==> config.mk <==
export PLATFORM = ihp-sg13g2
export DESIGN_NAME = serial_match_detector
export DESIGN_NICKNAME = d
export VERILOG_FILES = /design/src/rtl/match_pkg.sv /design/src/rtl/Xnor.sv /design/src/rtl/xnor_bank.sv /design/src/rtl/serial_match_detector.sv
export SDC_FILE = /design/constraint.sdc
export NUM_CORES = 1
export LEC_CHECK = 0
export BUFFER_PORTS_ARGS = -buffer_cell sg13g2_buf_2
export CORE_MARGIN = 20
export CORE_UTILIZATION = 25
export CTS_CLUSTER_DIAMETER = 100
export DETAILED_ROUTE_END_ITERATION = 16
export PLACE_DENSITY = 0.49
export SETUP_SLACK_MARGIN = 0.15
export SLEW_MARGIN = 20
export SYNTH_ARGS = -nofsm -noshare
export SYNTH_HDL_FRONTEND = slang
export SYNTH_SLANG_ARGS = --single-unit
==> constraint.sdc <==
create_clock -name clk -period 3 [get_ports clk]
set_input_delay 0.45 -clock clk [delete_from_list [all_inputs] [get_ports clk]]
set_output_delay 0.45 -clock clk [all_outputs]
set_load 0.01 [all_outputs]
==> src/rtl/match_pkg.sv <==
// ---------------------------------------------------------------------------
// match_pkg
// Shared definitions for the serial sync-word detector.
//   state_t  : detector FSM states (IDLE, FILL, HUNT)
//   popcount : counts set bits in a 32-bit vector; narrower vectors are
//              zero-extended by the caller before counting
// ---------------------------------------------------------------------------
package match_pkg;

   typedef enum logic [1:0] {
      IDLE = 2'd0,
      FILL = 2'd1,
      HUNT = 2'd2
   } state_t;

   // Plain ripple of zero-extended unsigned adds. The maximum result is 32,
   // so six bits can never overflow.
   function automatic logic [5:0] popcount(input logic [31:0] v);
      logic [5:0] c;
      c = '0;
      for (int i = 0; i < 32; i++) begin
         c = c + 6'(v[i]);
      end
      return c;
   endfunction

endpackage

==> src/rtl/Xnor.sv <==
// ---------------------------------------------------------------------------
// Xnor
// Gate-library two-input XNOR cell.
//   a, b : inputs
//   y    : 1 when a and b agree
// ---------------------------------------------------------------------------
module Xnor (
   input  logic a,
   input  logic b,
   output logic y
);

   assign y = ~(a ^ b);

endmodule

==> src/rtl/xnor_bank.sv <==
// ---------------------------------------------------------------------------
// xnor_bank
// WIDTH-wide bank of Xnor cells producing a per-bit equality vector.
//   a, b : WIDTH-bit operands
//   eq   : eq[i] = 1 when a[i] == b[i]
// ---------------------------------------------------------------------------
module xnor_bank #(
   parameter int WIDTH = 8
) (
   input  logic [WIDTH-1:0] a,
   input  logic [WIDTH-1:0] b,
   output logic [WIDTH-1:0] eq
);

   for (genvar i = 0; i < WIDTH; i++) begin : g_cell
      Xnor u_xnor (
         .a (a[i]),
         .b (b[i]),
         .y (eq[i])
      );
   end

endmodule

==> src/rtl/serial_match_detector.sv <==
// ---------------------------------------------------------------------------
// serial_match_detector
// Shifts in a serial bit stream and compares the most recent WIDTH bits
// against a loaded sync word. Pulses match for one cycle whenever the number
// of agreeing bits reaches THRESH.
//   clk          : rising-edge clock
//   rst_n        : asynchronous active-low reset
//   bit_in       : serial data bit
//   bit_valid    : bit_in is consumed on this edge
//   pattern      : sync word, MSB is the first-received bit
//   load_pattern : latch pattern and restart the window
//   armed        : window full, comparisons are live
//   match        : one-cycle pulse, agreement >= THRESH
//   match_count  : agreeing-bit count from the last evaluation
// ---------------------------------------------------------------------------
module serial_match_detector
   import match_pkg::*;
#(
   parameter  int WIDTH  = 8,
   parameter  int THRESH = WIDTH,
   localparam int CW     = $clog2(WIDTH + 1)
) (
   input  logic             clk,
   input  logic             rst_n,
   input  logic             bit_in,
   input  logic             bit_valid,
   input  logic [WIDTH-1:0] pattern,
   input  logic             load_pattern,
   output logic             armed,
   output logic             match,
   output logic [CW-1:0]    match_count
);

   localparam logic [5:0]    THRESH_W  = 6'(THRESH);
   localparam logic [CW-1:0] LAST_FILL = CW'(WIDTH - 1);

   logic [WIDTH-1:0] pat_q;
   logic [WIDTH-1:0] shift_q;
   logic [CW-1:0]    fill_q;
   state_t           state_q;

   logic [WIDTH-1:0] shift_next;
   logic [WIDTH-1:0] eq;
   logic [31:0]      eq_ext;
   logic [5:0]       pop;
   logic             hit;
   logic [CW-1:0]    count_next;

   // The window as it will look once the current bit is shifted in; the
   // comparison is made against this so the arriving bit is evaluated on
   // the same edge it is accepted. The oldest bit falls off the MSB.
   assign shift_next = (shift_q << 1) | WIDTH'(bit_in);

   xnor_bank #(
      .WIDTH (WIDTH)
   ) u_xnor_bank (
      .a  (shift_next),
      .b  (pat_q),
      .eq (eq)
   );

   // Count agreeing bits and decide whether this window qualifies.
   always_comb begin
      eq_ext                = '0;
      eq_ext[WIDTH-1:0]     = eq;
      pop                   = popcount(eq_ext);
      hit                   = (pop >= THRESH_W);
      count_next            = CW'(pop);
   end

   // armed simply reflects the registered state, so it rises on the same
   // edge that evaluates the WIDTH-th accepted bit.
   assign armed = (state_q == HUNT);

   // Detector FSM with shift register, fill counter and result registers.
   // A load always takes priority and discards any bit offered on the same
   // edge. A cycle without an accepted bit holds the window and count but
   // always drops match, which keeps it a one-cycle pulse.
   always_ff @(posedge clk or negedge rst_n) begin
      if (!rst_n) begin
         pat_q       <= '0;
         shift_q     <= '0;
         fill_q      <= '0;
         state_q     <= IDLE;
         match       <= 1'b0;
         match_count <= '0;
      end else if (load_pattern) begin
         pat_q   <= pattern;
         shift_q <= '0;
         fill_q  <= '0;
         match   <= 1'b0;
         state_q <= FILL;
      end else begin
         case (state_q)
            FILL: begin
               if (bit_valid) begin
                  shift_q <= shift_next;
                  fill_q  <= fill_q + CW'(1);
                  if (fill_q == LAST_FILL) begin
                     state_q     <= HUNT;
                     match       <= hit;
                     match_count <= count_next;
                  end else begin
                     match <= 1'b0;
                  end
               end else begin
                  match <= 1'b0;
               end
            end
            HUNT: begin
               if (bit_valid) begin
                  shift_q     <= shift_next;
                  match       <= hit;
                  match_count <= count_next;
               end else begin
                  match <= 1'b0;
               end
            end
            default: begin
               match <= 1'b0;
            end
         endcase
      end
   end

endmodule

Word-level counts from Yosys, hierarchy flattened
Index checks and enable logic that the tools add are counted.
{ "totals": {"mem_bits_rw": 0, "romBits": 0, "mem_count": 0, "latchBits": 0, "reg_bits": 26, "out_inout_bits": 6, "in_bits": 13} }
{ "op_classes": {"n_eq_ne": 6, "n_shift": 0, "n_lt_le_gt_ge": 1, "n_reduce_logical": 10, "n_bitwise": 18, "multipliers": 0, "addsub": 8, "n_mux": 19, "div_mod_pow": 0} }
{ "ops": {"columns": ["cell", "n"], "rows": [
  ["$mux 4", 6],
  ["$mux 7", 3],
  ["$add 6x1->6", 2],
  ["$reduce_bool 2->1", 5],
  ["$not 1->1", 9],
  ["$mux 2", 4],
  ["$or 8x1->8", 1],
  ["$pmux 4 s2", 1],
  ["$xor 1x1->1", 8],
  ["$add 5x1->6", 1],
  ["$ge 6x4->1 const B", 1],
  ["$ne 2x2->1 const B", 3],
  ["$add 4x1->5", 1],
  ["$reduce_and 5->1", 1],
  ["$add 3x1->4", 1],
  ["$add 4x1->4 const B", 1],
  ["$eq 4x3->1 const B", 1],
  ["$mux 1", 4],
  ["$reduce_and 2->1", 2],
  ["$add 2x1->3", 1],
  ["$reduce_and 3->1", 1],
  ["$add 1x1->2", 1],
  ["$eq 2x1->1 const B", 1],
  ["$eq 2x2->1 const B", 1],
  ["other kinds (2)", 2]
]} }

Logic depth before layout (Yosys ltp)
Gate-level depths: netlist of the first run.
{ "logic_depth": {"ltp_word": 15, "depth_mapped": 8, "ltp_nobuf": 7} }

Modules after synthesis
A second synthesis of the first run with hierarchy kept.
{ "hier_totals": {"cells_unflattened": 161, "area_unflattened_um2": 2830.4} }
{ "modules_own_cells": {"columns": ["mod", "cells_each", "n_inst", "seq_area_each_um2", "area_each_um2"], "rows": [
  ["serial_match_detector", 153, 1, 1273.7, 2714.2],
  ["Xnor", 1, 8, 0.0, 14.5]
]} }

Least setup slack after synthesis of the first run
No wires, ideal clock.
{ "synth_timing": {"kind": "register to register", "start": "reg shift_q[3]", "end": "reg match_count[2]", "path_stages_with_launch": 8, "period_less_slack_ps": 1449, "required_time_ps": 2870, "setup_slack_ps": 1551, "setup_time_ps": 130, "arrival_ps": 1319, "cell_sequence": "dfrbpq_1 xnor2_1 xnor2_1 xnor2_1 xnor2_1 or2_2 a221oi_1 a22oi_1"} }
{ "synth_between": {"elab_chain_cells": 10, "word_cells_on_any_way": 11, "cone_classes": "add/sub (4); mux (4); bitwise (3)"} }
{ "synth_rtl": {"columns": ["item", "line_no", "rtl"], "rows": [
  ["start, declared", "serial_match_detector.sv:38", "logic [WIDTH-1:0] shift_q;"],
  ["start signal, assigned", "serial_match_detector.sv:97", "shift_q <= shift_next;"],
  ["start signal, assigned", "serial_match_detector.sv:112", "shift_q <= shift_next;"],
  ["$or 8x1->8 (*)", "serial_match_detector.sv:52", "assign shift_next = (shift_q << 1) | WIDTH'(bit_in);"],
  ["$xor 1x1->1 (*)", "Xnor.sv:13", "assign y = ~(a ^ b);"],
  ["$not 1->1 (*)", "Xnor.sv:13", null],
  ["$add 4x1->5 (*)", "match_pkg.sv:22", "c = c + 6'(v[i]);"],
  ["$add 5x1->6 (*)", "match_pkg.sv:22", null],
  ["$add 6x1->6 (*) (2 in a row)", "match_pkg.sv:22", null],
  ["$mux 4", "serial_match_detector.sv:99", "if (fill_q == LAST_FILL) begin"],
  ["$mux 4", "serial_match_detector.sv:96", "if (bit_valid) begin"],
  ["$pmux 4 s2 (*)", "serial_match_detector.sv:94", "case (state_q)"],
  ["end signal, assigned", "serial_match_detector.sv:102", "match_count <= count_next;"],
  ["end signal, assigned", "serial_match_detector.sv:114", "match_count <= count_next;"],
  ["end, declared", "serial_match_detector.sv:31", "output logic [CW-1:0] match_count"]
]} }
Mark *: on every way between the ends. The rest lies on a longest branch, timed or not. The select of a mux whose other input is x is not followed.
A chain may end at the register's enable or synchronous reset.

Worst setup path in the final report of the first run
Same ends and word-level chain as after synthesis.

==> run summary, run 1 <==
Well Taps: 0
Metal4 routed WL: 71 um
Ys Warns: 1
input/output buffers: 18
TritonCTS Sinks: 26
Worst Skew: 0.00761 ns
Net Count, Synth: 166
post-synthesis sequential area ratio: 0.471
Max-slew headroom: 0.822
Max Buffers Root-to-Sink: 2
syn_area_per_cell: 17.7 um2
I/O pin cnt: 19
DRC viols: 0
total chip power: 0.000778 W
sequential cell area: 0.00127 mm2
Hold Buf Count CTS: 0
DR iter-0 viols: 51
Final Max Tran Viols: 0
Vias/cell: 6.14
first drt pass iteration count: 4
Metal3 wire len: 2060 um
Core Box Area: 0.0102 mm2
area added between synthesis and finish: 10.2%
CTS buffer count: 5
Post-Route Utilization: 0.293
mapped cell area: 0.00271 mm2
setup bufs post-CTS: 0
Setup CP Type: register to register
Hold Vio Cnt, Final: 0
Unique masters post-synth: 26
synthesized flop and latch total: 26
CTS tree: built
placed insts: 175
crit share post-route: 0.546
largest net degree at the start of global routing: 9
gr usage total: 0.0304
Congestion Overflow GR: 0
die area: 0.0208 mm2
average routed wire per standard cell: 23.7 um
Main synth FF type: dfrbpq_1
Min Hold Slack: 0.304 ns
Hold Path Class: register to register
worst r2r path cells: 7
DRT antenna net count: 0
Setup TNS: 0 ns
Slew @ Worst Pin: 0.445 ns
vias in the first global route: 1,214
first-pass GRT wire length: 7030 um
Fmax: 611 MHz
Tmin final: 1.64 ns
most common cell after layout, fill and taps aside: dfrbpq_1
Die Wd: 144 um
CTS root buf: buf_4
Leak: 459 nW
Cells after Synth: 153
status: finished clean
Hold Path Depth: 2
total wire length: 4310 um
final net count: 195
global placement routability congestion: 0.490
Max IR drop VDD: 2.59 mV
Worst Setup Start Kind: register
Worst Setup End Kind: register
Vias: 1,117
max_cap viols: 0
routed length on Metal2: 2180 um
Multi-input gate area: 0.00139 mm2
share of layout cells above drive strength 1: 0.148
Worst Path Required: 3.07 ns
post-CTS sizing: 0
initial antenna violation count: 0
pwr/cell area: 261 mW/mm2
H-tree Lvls: 2
CP arrival: 1.71 ns
Clk Latency, worst-skew pair: 0.20 ns
most frequent cells in the layout: dfrbpq_1, buf_2, nor2_1, xnor2_1, mux2_1
Die Y: 144 um
antenna diode count: 0
RSZ-0062 raised after global routing: no
fill count: 701
hpwl dp: 3450 um
critical path peak fanout: 7
Final setup viols: 0
Rows: 26
initial core utilization: 0.266
Post-Layout Cell Count: 182
Worst-path clk slew: 0.05 ns
max-fanout violation count: 0
## worst max-delay path, stage by stage, from the launching register on
cell and delay (ns):
dfrbpq_1 0.23, xnor2_1 0.25, xnor2_1 0.22, xnor2_1 0.21, xnor2_1 0.20, or2_2 0.17
a221oi_1 0.16, a22oi_1 0.07
## final cells by class
class | instances | area share
Inverter | 3 | 0.00547
Timing Repair Buffer | 26 | 0.0742
Clock buffer | 5 | 0.0243
Clock inverter | 2 | 0.00365
Sequential cell | 26 | 0.427
Multi-Input combinational cell | 120 | 0.465
## power by group
part | total [W] | switching [W] | internal [W]
Sequential | 0.000490 | 0.00000898 | 0.000481
Clock | 0.000140 | 0.0000762 | 0.0000637
Combinational | 0.000148 | 0.0000794 | 0.0000687
Total | 0.000778 | 0.000165 | 0.000613
## synth_stat cells, drive strengths merged, types with 4 or more instances
| cell type | number | area, um2 |
|---|---|---|
| dfrbpq | 26 | 1270 |
| mux2 | 16 | 296 |
| nor2 | 15 | 109 |
| xnor2 | 14 | 203 |
| nand2 | 12 | 87.1 |
| nor2b | 9 | 81.6 |
| o21ai | 9 | 81.6 |
| xor2 | 9 | 131 |
| nand3 | 6 | 54.4 |
| a221oi | 5 | 72.6 |
| a21o | 4 | 50.8 |
| a22oi | 4 | 43.4 |
| buf | 4 | 29.0 |
## metrics by stage
step	worst slack (ns)	area, um2
after floorplan	1.55	2710
after global placement	1.37	2900
after detailed placement	1.35	2900
after CTS	1.37	2980
final	1.36	2980
after global routing	1.19	2980
## routing by layer
layer | up-vias | global-route usage | share of wire
Metal5 | - | 0 | 0
Metal2 | 491 | 0.0722 | 0.51
Metal3 | 14 | 0.0516 | 0.48
Metal1 | 612 | - | -
Metal4 | 0 | 0 | 0.016
## path summary, 6_finish.rpt
path,start,to,slack (ns)
max,shift_q[3],match_count[2],1.36
min,match_count[2],match_count[2],0.30
max reg2reg,shift_q[3],match_count[2],1.36
min reg2reg,match_count[2],match_count[2],0.30
max in group asynchronous,rst_n,shift_q[2],2.11
min in group asynchronous,rst_n,state_q[0],0.45
## state kept, by name (all words and copies together), names as in the netlist
| name | cells |
|---|---|
| pat_q | 8 |
| shift_q | 7 |
| fill_q | 4 |
| match_count | 4 |
| state_q | 2 |
| match | 1 |
## cell families (layout without fill, tap and decap cells)
kind of cell,count (synthesis),in the layout,share of synthesized area
compound gates,25,25,0.102
xor+xnor,23,23,0.123
buf+inv,7,36,0.0168
flops,26,26,0.471
mux,16,16,0.109
simple gates,56,56,0.178
Note: power is estimated with default switching activity, not from simulation.
==> run 2: changes to the inputs <==
ABC_AREA = 1   (was default)
PLACE_DENSITY = 0.51   (was 0.49)
clock period = 1.4 ns   (was 3 ns; I/O delays follow)
==> run 2 against run 1 <==
  * The run now ends with setup timing unresolved
  * Routed wire length decreased by 7.3%
  * Cell count increased by 10%
  * Synthesized area decreased by 8.6%
  * Sequential share of layout area increased by 1.6 points
  * Highest routed layer is now Metal3
==> run summary, run 2 <==
status: complete, but fails checks
failing checks: setup timing
die area: 0.0194 mm2 (-6.3%)
Post-synth top cells: dfrbpq_1, inv_1, nand2_1
Post-Layout Cell Count: 201 (+10%)
worst r2r dst: match_count[2]
Worst Skew: 0.00118 ns (-0.00642 ns)
Die Wd: 139 um (-3.2%)
max_cap viols: 0 (unchanged)
total wire length: 4000 um (-7.3%)
Main synth FF type: dfrbpq_1
crit share post-route: 1.05 (+0.504)
DRC viols: 0 (unchanged)
Largest regs: pat_q x8, shift_q x7
DR iter-0 viols: 25 (-51%)
Max-slew headroom: 0.896 (+0.0741)
Unique masters post-synth: 20 (-23%)
Tmin final: 1.47 ns (-0.168 ns)
leading area contributor after synthesis: dfrbpq_1
Setup CP Type: register to register
Worst Path Required: 1.48 ns (-1.59 ns)
average routed wire per standard cell: 19.9 um (-16%)
Biggest register: pat_q
post-synthesis sequential area ratio: 0.515 (+0.0445)
hold endpoint: pat_q[2]
Max IR drop VDD: 2.37 mV (-8.5%)
vias in the first global route: 1,109 (-8.6%)
fill count: 640 (-8.7%)
Rows: 25 (-3.8%)
flop-to-flop setup slack: -0.07 ns (-1.43 ns)
total chip power: 0.00160 W (+110%)
placed insts: 186 (+6.3%)
Worst Setup End Kind: register
Die Y: 139 um (-3.2%)
worst r2r src: pat_q[6]
Hold Buf Count CTS: 0 (unchanged)
Multi-input gate area: 0.00105 mm2 (-24%)
Slew @ Worst Pin: 0.260 ns (-0.186 ns)
share of layout cells above drive strength 1: 0.214 (+0.0656)
Cells after Synth: 155 (+1.3%)
most frequent cells in the layout: inv_1, buf_1, dfrbpq_1, nand2_1, buf_2
max-fanout violation count: 0 (unchanged)
Hold Path Class: input port to register
Setup TNS: -0.144 ns (-0.144 ns)
I/O pin cnt: 19 (unchanged)
gr usage total: 0.0294 (-0.00100)
first-pass GRT wire length: 6390 um (-9.2%)
hpwl dp: 3150 um (-8.7%)
initial core utilization: 0.265 (-0.00101)
initial antenna violation count: 0 (unchanged)
area added between synthesis and finish: 16.9%
CTS root buf: buf_4
CTS buffer count: 5 (unchanged)
global placement routability congestion: 0.480 (-1.9%)
DRT antenna net count: 0 (unchanged)
syn_area_per_cell: 16.0 um2 (-9.8%)
antenna diode count: 0 (unchanged)
Vias/cell: 5.07 (-17%)
worst r2r path cells: 13 (+6)
sequential cell area: 0.00128 mm2 (+0.57%)
Congestion Overflow GR: 0 (unchanged)
TritonCTS Sinks: 26 (unchanged)
Well Taps: 0 (unchanged)
Min Hold Slack: 0.200 ns (-0.104 ns)
final net count: 214 (+9.7%)
Post-Route Utilization: 0.310 (+0.0168)
H-tree Lvls: 2 (unchanged)
max reg flops: 8 (unchanged)
input/output buffers: 18 (unchanged)
critical path peak fanout: 3 (-4)
pwr/cell area: 554 mW/mm2 (+110%)
synthesized flop and latch total: 26 (unchanged)
Worst-path clk slew: 0.05 ns (about the same)
Final setup viols: 4 (+4)
Clk Latency, worst-skew pair: 0.19 ns (about the same)
final worst slack: -0.0699 ns (-1.43 ns)
Leak: 411 nW (-10%)
Final Max Tran Viols: 0 (unchanged)
Max Buffers Root-to-Sink: 2 (unchanged)
Vias: 1,019 (-8.8%)
Yosys top cell area share: 0.515 (+0.0445)
RSZ-0062 raised after global routing: yes
Net Count, Synth: 168 (+1.2%)
Ys Warns: 1 (unchanged)
largest net degree at the start of global routing: 9 (unchanged)
Fmax: 680 MHz (+11%)
Worst Setup Start Kind: register
Core Box Area: 0.00934 mm2 (-8.3%)
Synth area leaders: dfrbpq_1, mux2_1, nand2_1
most common cell after layout, fill and taps aside: inv_1
first drt pass iteration count: 4 (unchanged)
CTS tree: built
mapped cell area: 0.00247 mm2 (-8.6%)
Hold Vio Cnt, Final: 0 (unchanged)
Hold Path Depth: 2 (unchanged)
CP arrival: 1.55 ns (-0.16 ns)
min-delay src: pattern[2]
run 2: what timing repair did:
action / 4_1_cts / 5_1_grt
hold endpoints to repair: 0 / 0
resized for setup: 0 / 3
endpoints found under the setup margin: 5 / 5
pin swaps: 2 / 8
setup buffers: 4 / 4
run 2: layout make-up:
| type | instances | share of cell area |
|---|---|---|
| clock buffer | 5 | 0.0251 |
| clock inverter | 2 | 0.00376 |
| inverter | 26 | 0.0489 |
| multi-input combinational | 100 | 0.363 |
| sequential | 26 | 0.443 |
| timing repair buffer | 42 | 0.117 |
run 2: power by group:
part | internal [W] | switching (W)
Clock | 0.000136 | 0.000159
Sequential | 0.00103 | 0.0000157
Combinational | 0.000120 | 0.000141
run 2: through the flow:
| step | area (um2) | setup WS (ns) |
|---|---|---|
| after floorplan | 2480 | 0.0882 |
| after global placement | 2740 | 0.0124 |
| after detailed placement | 2740 | -0.0400 |
| after CTS | 2850 | -0.0369 |
| after global routing | 2890 | -0.222 |
| final | 2890 | -0.0699 |
run 2: cell families after synthesis:
kind of cell,share of synthesized area
AND/OR/NAND/NOR,0.202
buffers and inverters,0.0660
flip-flops,0.515
AO/OA/AOI/OAI,0.0822
XOR/XNOR,0.0763
multiplexers,0.0587
run 2: how the worst max path moves through the flow:
stage                from              to  slack [ns]  cells past startpoint
2_1_floorplan  shift_q[6]  match_count[3]        0.09                     17
3_3_place_gp   shift_q[6]  match_count[3]        0.01                     17
3_5_place_dp   shift_q[5]  match_count[3]       -0.04                     16
4_1_cts          pat_q[7]  match_count[3]       -0.04                     17
5_1_grt          pat_q[6]  match_count[3]       -0.22                     15
6_report         pat_q[6]  match_count[2]       -0.07                     13
run 2: per-layer routing:
| layer | vias to the layer above | track usage | routed length (um) |
|---|---|---|---|
| Metal5 | - | 0 | 0 |
| Metal3 | 0 | 0.0457 | 1660 |
| Metal1 | 597 | - | - |
| Metal2 | 422 | 0.0755 | 2330 |
| Metal4 | 0 | 0 | 0 |
run 2: worst max-delay path, stage by stage, from the launching register on:
cell and delay, ns:
dfrbpq_2 0.21, xnor2_1 0.12, nand2_2 0.09, nand3_1 0.07, nand3_1 0.13, nand3_1 0.10, buf_1 0.09, nand3_1 0.09
a21oi_2 0.09, xnor2_1 0.14, nand2_1 0.07, nand2_1 0.04, nand2_1 0.05, a21oi_1 0.06
==> run 3: changes to the inputs <==
PLACE_DENSITY = 0.49   (was 0.51)
SETUP_SLACK_MARGIN = default   (was 0.15)
clock period = 1.5 ns   (was 1.4 ns; I/O delays follow)
==> run 3 against run 2 <==
  * Global-route usage barely moved
  * Combinational power is 9.2% lower
  * Utilization shrank 0.66 points
  * Count of clock-buffer cells in the layout is the same
  * Die area unchanged
  * Via count shrank 1.4%
  * The run now ends clean
  * Cell count shrank 5.0%
  * Worst hold slack better by 0.0057 ns
  * Critical path type unchanged
  * Critical path depth up 2
  * Sequential share of layout area is 0.90 points higher
  * Maximum frequency decreased by 0.15%
  * Register-to-register slack improved by 0.098 ns
==> run summary, run 3 (synthesis gave the netlist of run 2 again) <==
Leak: 413 nW (+0.46%)
Congestion Overflow GR: 0 (unchanged)
Max Buffers Root-to-Sink: 2 (unchanged)
total wire length: 4030 um (+0.68%)
gate family responsible for the most delay along the worst path: simple AND/OR/NAND/NOR gates
global placement routability congestion: 0.479 (-0.23%)
Well Taps: 0 (unchanged)
area added between synthesis and finish: 14.5%
fin area: 0.00283 mm2 (-2.1%)
Clk Latency, worst-skew pair: 0.19 ns (about the same)
most frequent cells in the layout: inv_1, dfrbpq_1, buf_2, nand2_1, buf_1
Vias/cell: 5.26 (+3.8%)
most common cell after layout, fill and taps aside: inv_1
Max-slew headroom: 0.898 (+0.00120)
Crit. path cell count: 15 (+2)
placed insts: 176 (-5.4%)
die area: 0.0194 mm2 (unchanged)
first-pass GRT wire length: 6220 um (-2.6%)
max_cap viols: 0 (unchanged)
final net count: 204 (-4.7%)
gr usage total: 0.0292 (-0.000207)
vias in the first global route: 1,073 (-3.2%)
Setup TNS: 0 ns (+0.144 ns)
Worst-path clk slew: 0.05 ns (about the same)
worst r2r dst: match_count[2]
Metal4 routed WL: 10 um (+10 um)
initial core utilization: 0.265 (unchanged)
Slew @ Worst Pin: 0.257 ns (-0.00300 ns)
input/output buffers: 18 (unchanged)
initial antenna violation count: 0 (unchanged)
Tmin final: 1.47 ns (+0.00217 ns)
Die Wd: 139 um (unchanged)
RSZ-0062 raised after global routing: yes
share of layout cells above drive strength 1: 0.236 (+0.0217)
I/O pin cnt: 19 (unchanged)
Final setup viols: 0 (-4)
Worst Skew: 0.00449 ns (+0.00331 ns)
Final Max Tran Viols: 0 (unchanged)
Vias: 1,005 (-1.4%)
Rows: 25 (unchanged)
routed length on Metal2: 2410 um (+3.0%)
Largest regs: pat_q x8, shift_q x7
DRC viols: 0 (unchanged)
CTS root buf: buf_4
TritonCTS Sinks: 26 (unchanged)
Post-Route Utilization: 0.303 (-0.00660)
Worst Path Required: 1.58 ns (+0.10 ns)
status: finished clean
largest net degree at the start of global routing: 9 (unchanged)
average routed wire per standard cell: 21.1 um (+5.9%)
Worst Setup End Kind: register
critical path endpoint: match_count[2]
worst r2r path cells: 15 (+2)
Min Hold Slack: 0.206 ns (+0.00567 ns)
max reg flops: 8 (unchanged)
Core Box Area: 0.00934 mm2 (unchanged)
CTS buffer count: 5 (unchanged)
Setup CP Type: register to register
Worst Setup Start Kind: register
Worst Path Buf+Inv: 4 (+3)
crit share post-route: 0.981 (-0.0685)
Hold Path Class: input port to register
crit-path max cell delay: 0.22 ns (about the same)
CTS tree: built
pwr/cell area: 525 mW/mm2 (-5.1%)
critical path's slowest cell: dfrbpq_1
Metal3 wire len: 1610 um (-3.2%)
first drt pass iteration count: 4 (unchanged)
Hold Vio Cnt, Final: 0 (unchanged)
Max IR drop VDD: 4.53 mV (+91%)
antenna diode count: 0 (unchanged)
Hold Buf Count CTS: 0 (unchanged)
Cell Area, Placed: 0.00266 mm2 (-2.9%)
DRT antenna net count: 0 (unchanged)
hpwl dp: 3170 um (+0.49%)
Post-Layout Cell Count: 191 (-5.0%)
Fmax: 679 MHz (-0.15%)
DR iter-0 viols: 30 (+20%)
flop-to-flop setup slack: 0.03 ns (+0.10 ns)
worst r2r src: shift_q[6]
Die Y: 139 um (unchanged)
Cell Chain, Critical Path: xnor2_1, nand2_2, nand2_2, nand2_2, nand3_1, nand3_1, buf_2, nand3_1, a21oi_2, buf_1, inv_1, nand3_1, buf_1, nand2_2, a21oi_2
Setup crit start: shift_q[6]
CP arrival: 1.55 ns (about the same)
max-fanout violation count: 0 (unchanged)
H-tree Lvls: 2 (unchanged)
Biggest register: pat_q
critical path peak fanout: 3 (unchanged)
==> run 3: cell types whose count changed in the layout (fill, tap and decap cells not counted), sizes merged <==
cell	before	now
buf	47	37
==> run 3: layout make-up <==
cell class	instances	area [um2]
fillers	652	6510
multi-input cells	100	1060
clock buffers	5	72.6
flip-flops and latches	26	1280
repair buffers	32	267
inverters	26	142
clock inverters	2	10.9
==> run 3: worst min path at each step <==
stage,startpoint,to,depth (start not counted)
floorplan,fill_q[3],fill_q[3],2
global placement,match_count[3],match_count[3],2
finish,load_pattern,fill_q[2],2
detailed placement,fill_q[3],fill_q[3],2
CTS,load_pattern,fill_q[2],2
global route,pattern[5],pat_q[5],2
==> run 3: power by group <==
group	internal, W	switching [W]	total [W]
sequential	0.000959	0.0000152	0.000975
combinational	0.000106	0.000131	0.000237
clock	0.000127	0.000147	0.000275
==> run 3: per-stage QoR <==
step                power, W  setup WS [ns]
CTS                  0.00148       0.000566
floorplan            0.00115          0.155
global placement     0.00120         0.0445
global route         0.00155         -0.126
finish               0.00149         0.0279
detailed placement   0.00120       -0.00829
==> run 3: timing repair <==
action,4_1_cts,5_1_grt
pin swaps,3,12
setup buffers,2,6
endpoints found under the setup margin,2,5
resized for setup,0,9
==> run 3: worst register-to-register path: stages (launching register included) <==
cell and delay, ns:
dfrbpq_1 0.22, xnor2_1 0.12, nand2_2 0.10, nand2_2 0.06
nand2_2 0.05, nand3_1 0.06, nand3_1 0.13, buf_2 0.12
nand3_1 0.05, a21oi_2 0.07, buf_1 0.08, inv_1 0.05
nand3_1 0.08, buf_1 0.09, nand2_2 0.04, a21oi_2 0.04
==> run 3: layer usage <==
metal | track usage | up-vias | share of wire
Metal3 | 0.0433 | 2 | 0.40
Metal1 | - | 580 | -
Metal5 | 0 | - | 0
Metal4 | 0 | 0 | 0.0025
Metal2 | 0.0777 | 423 | 0.60
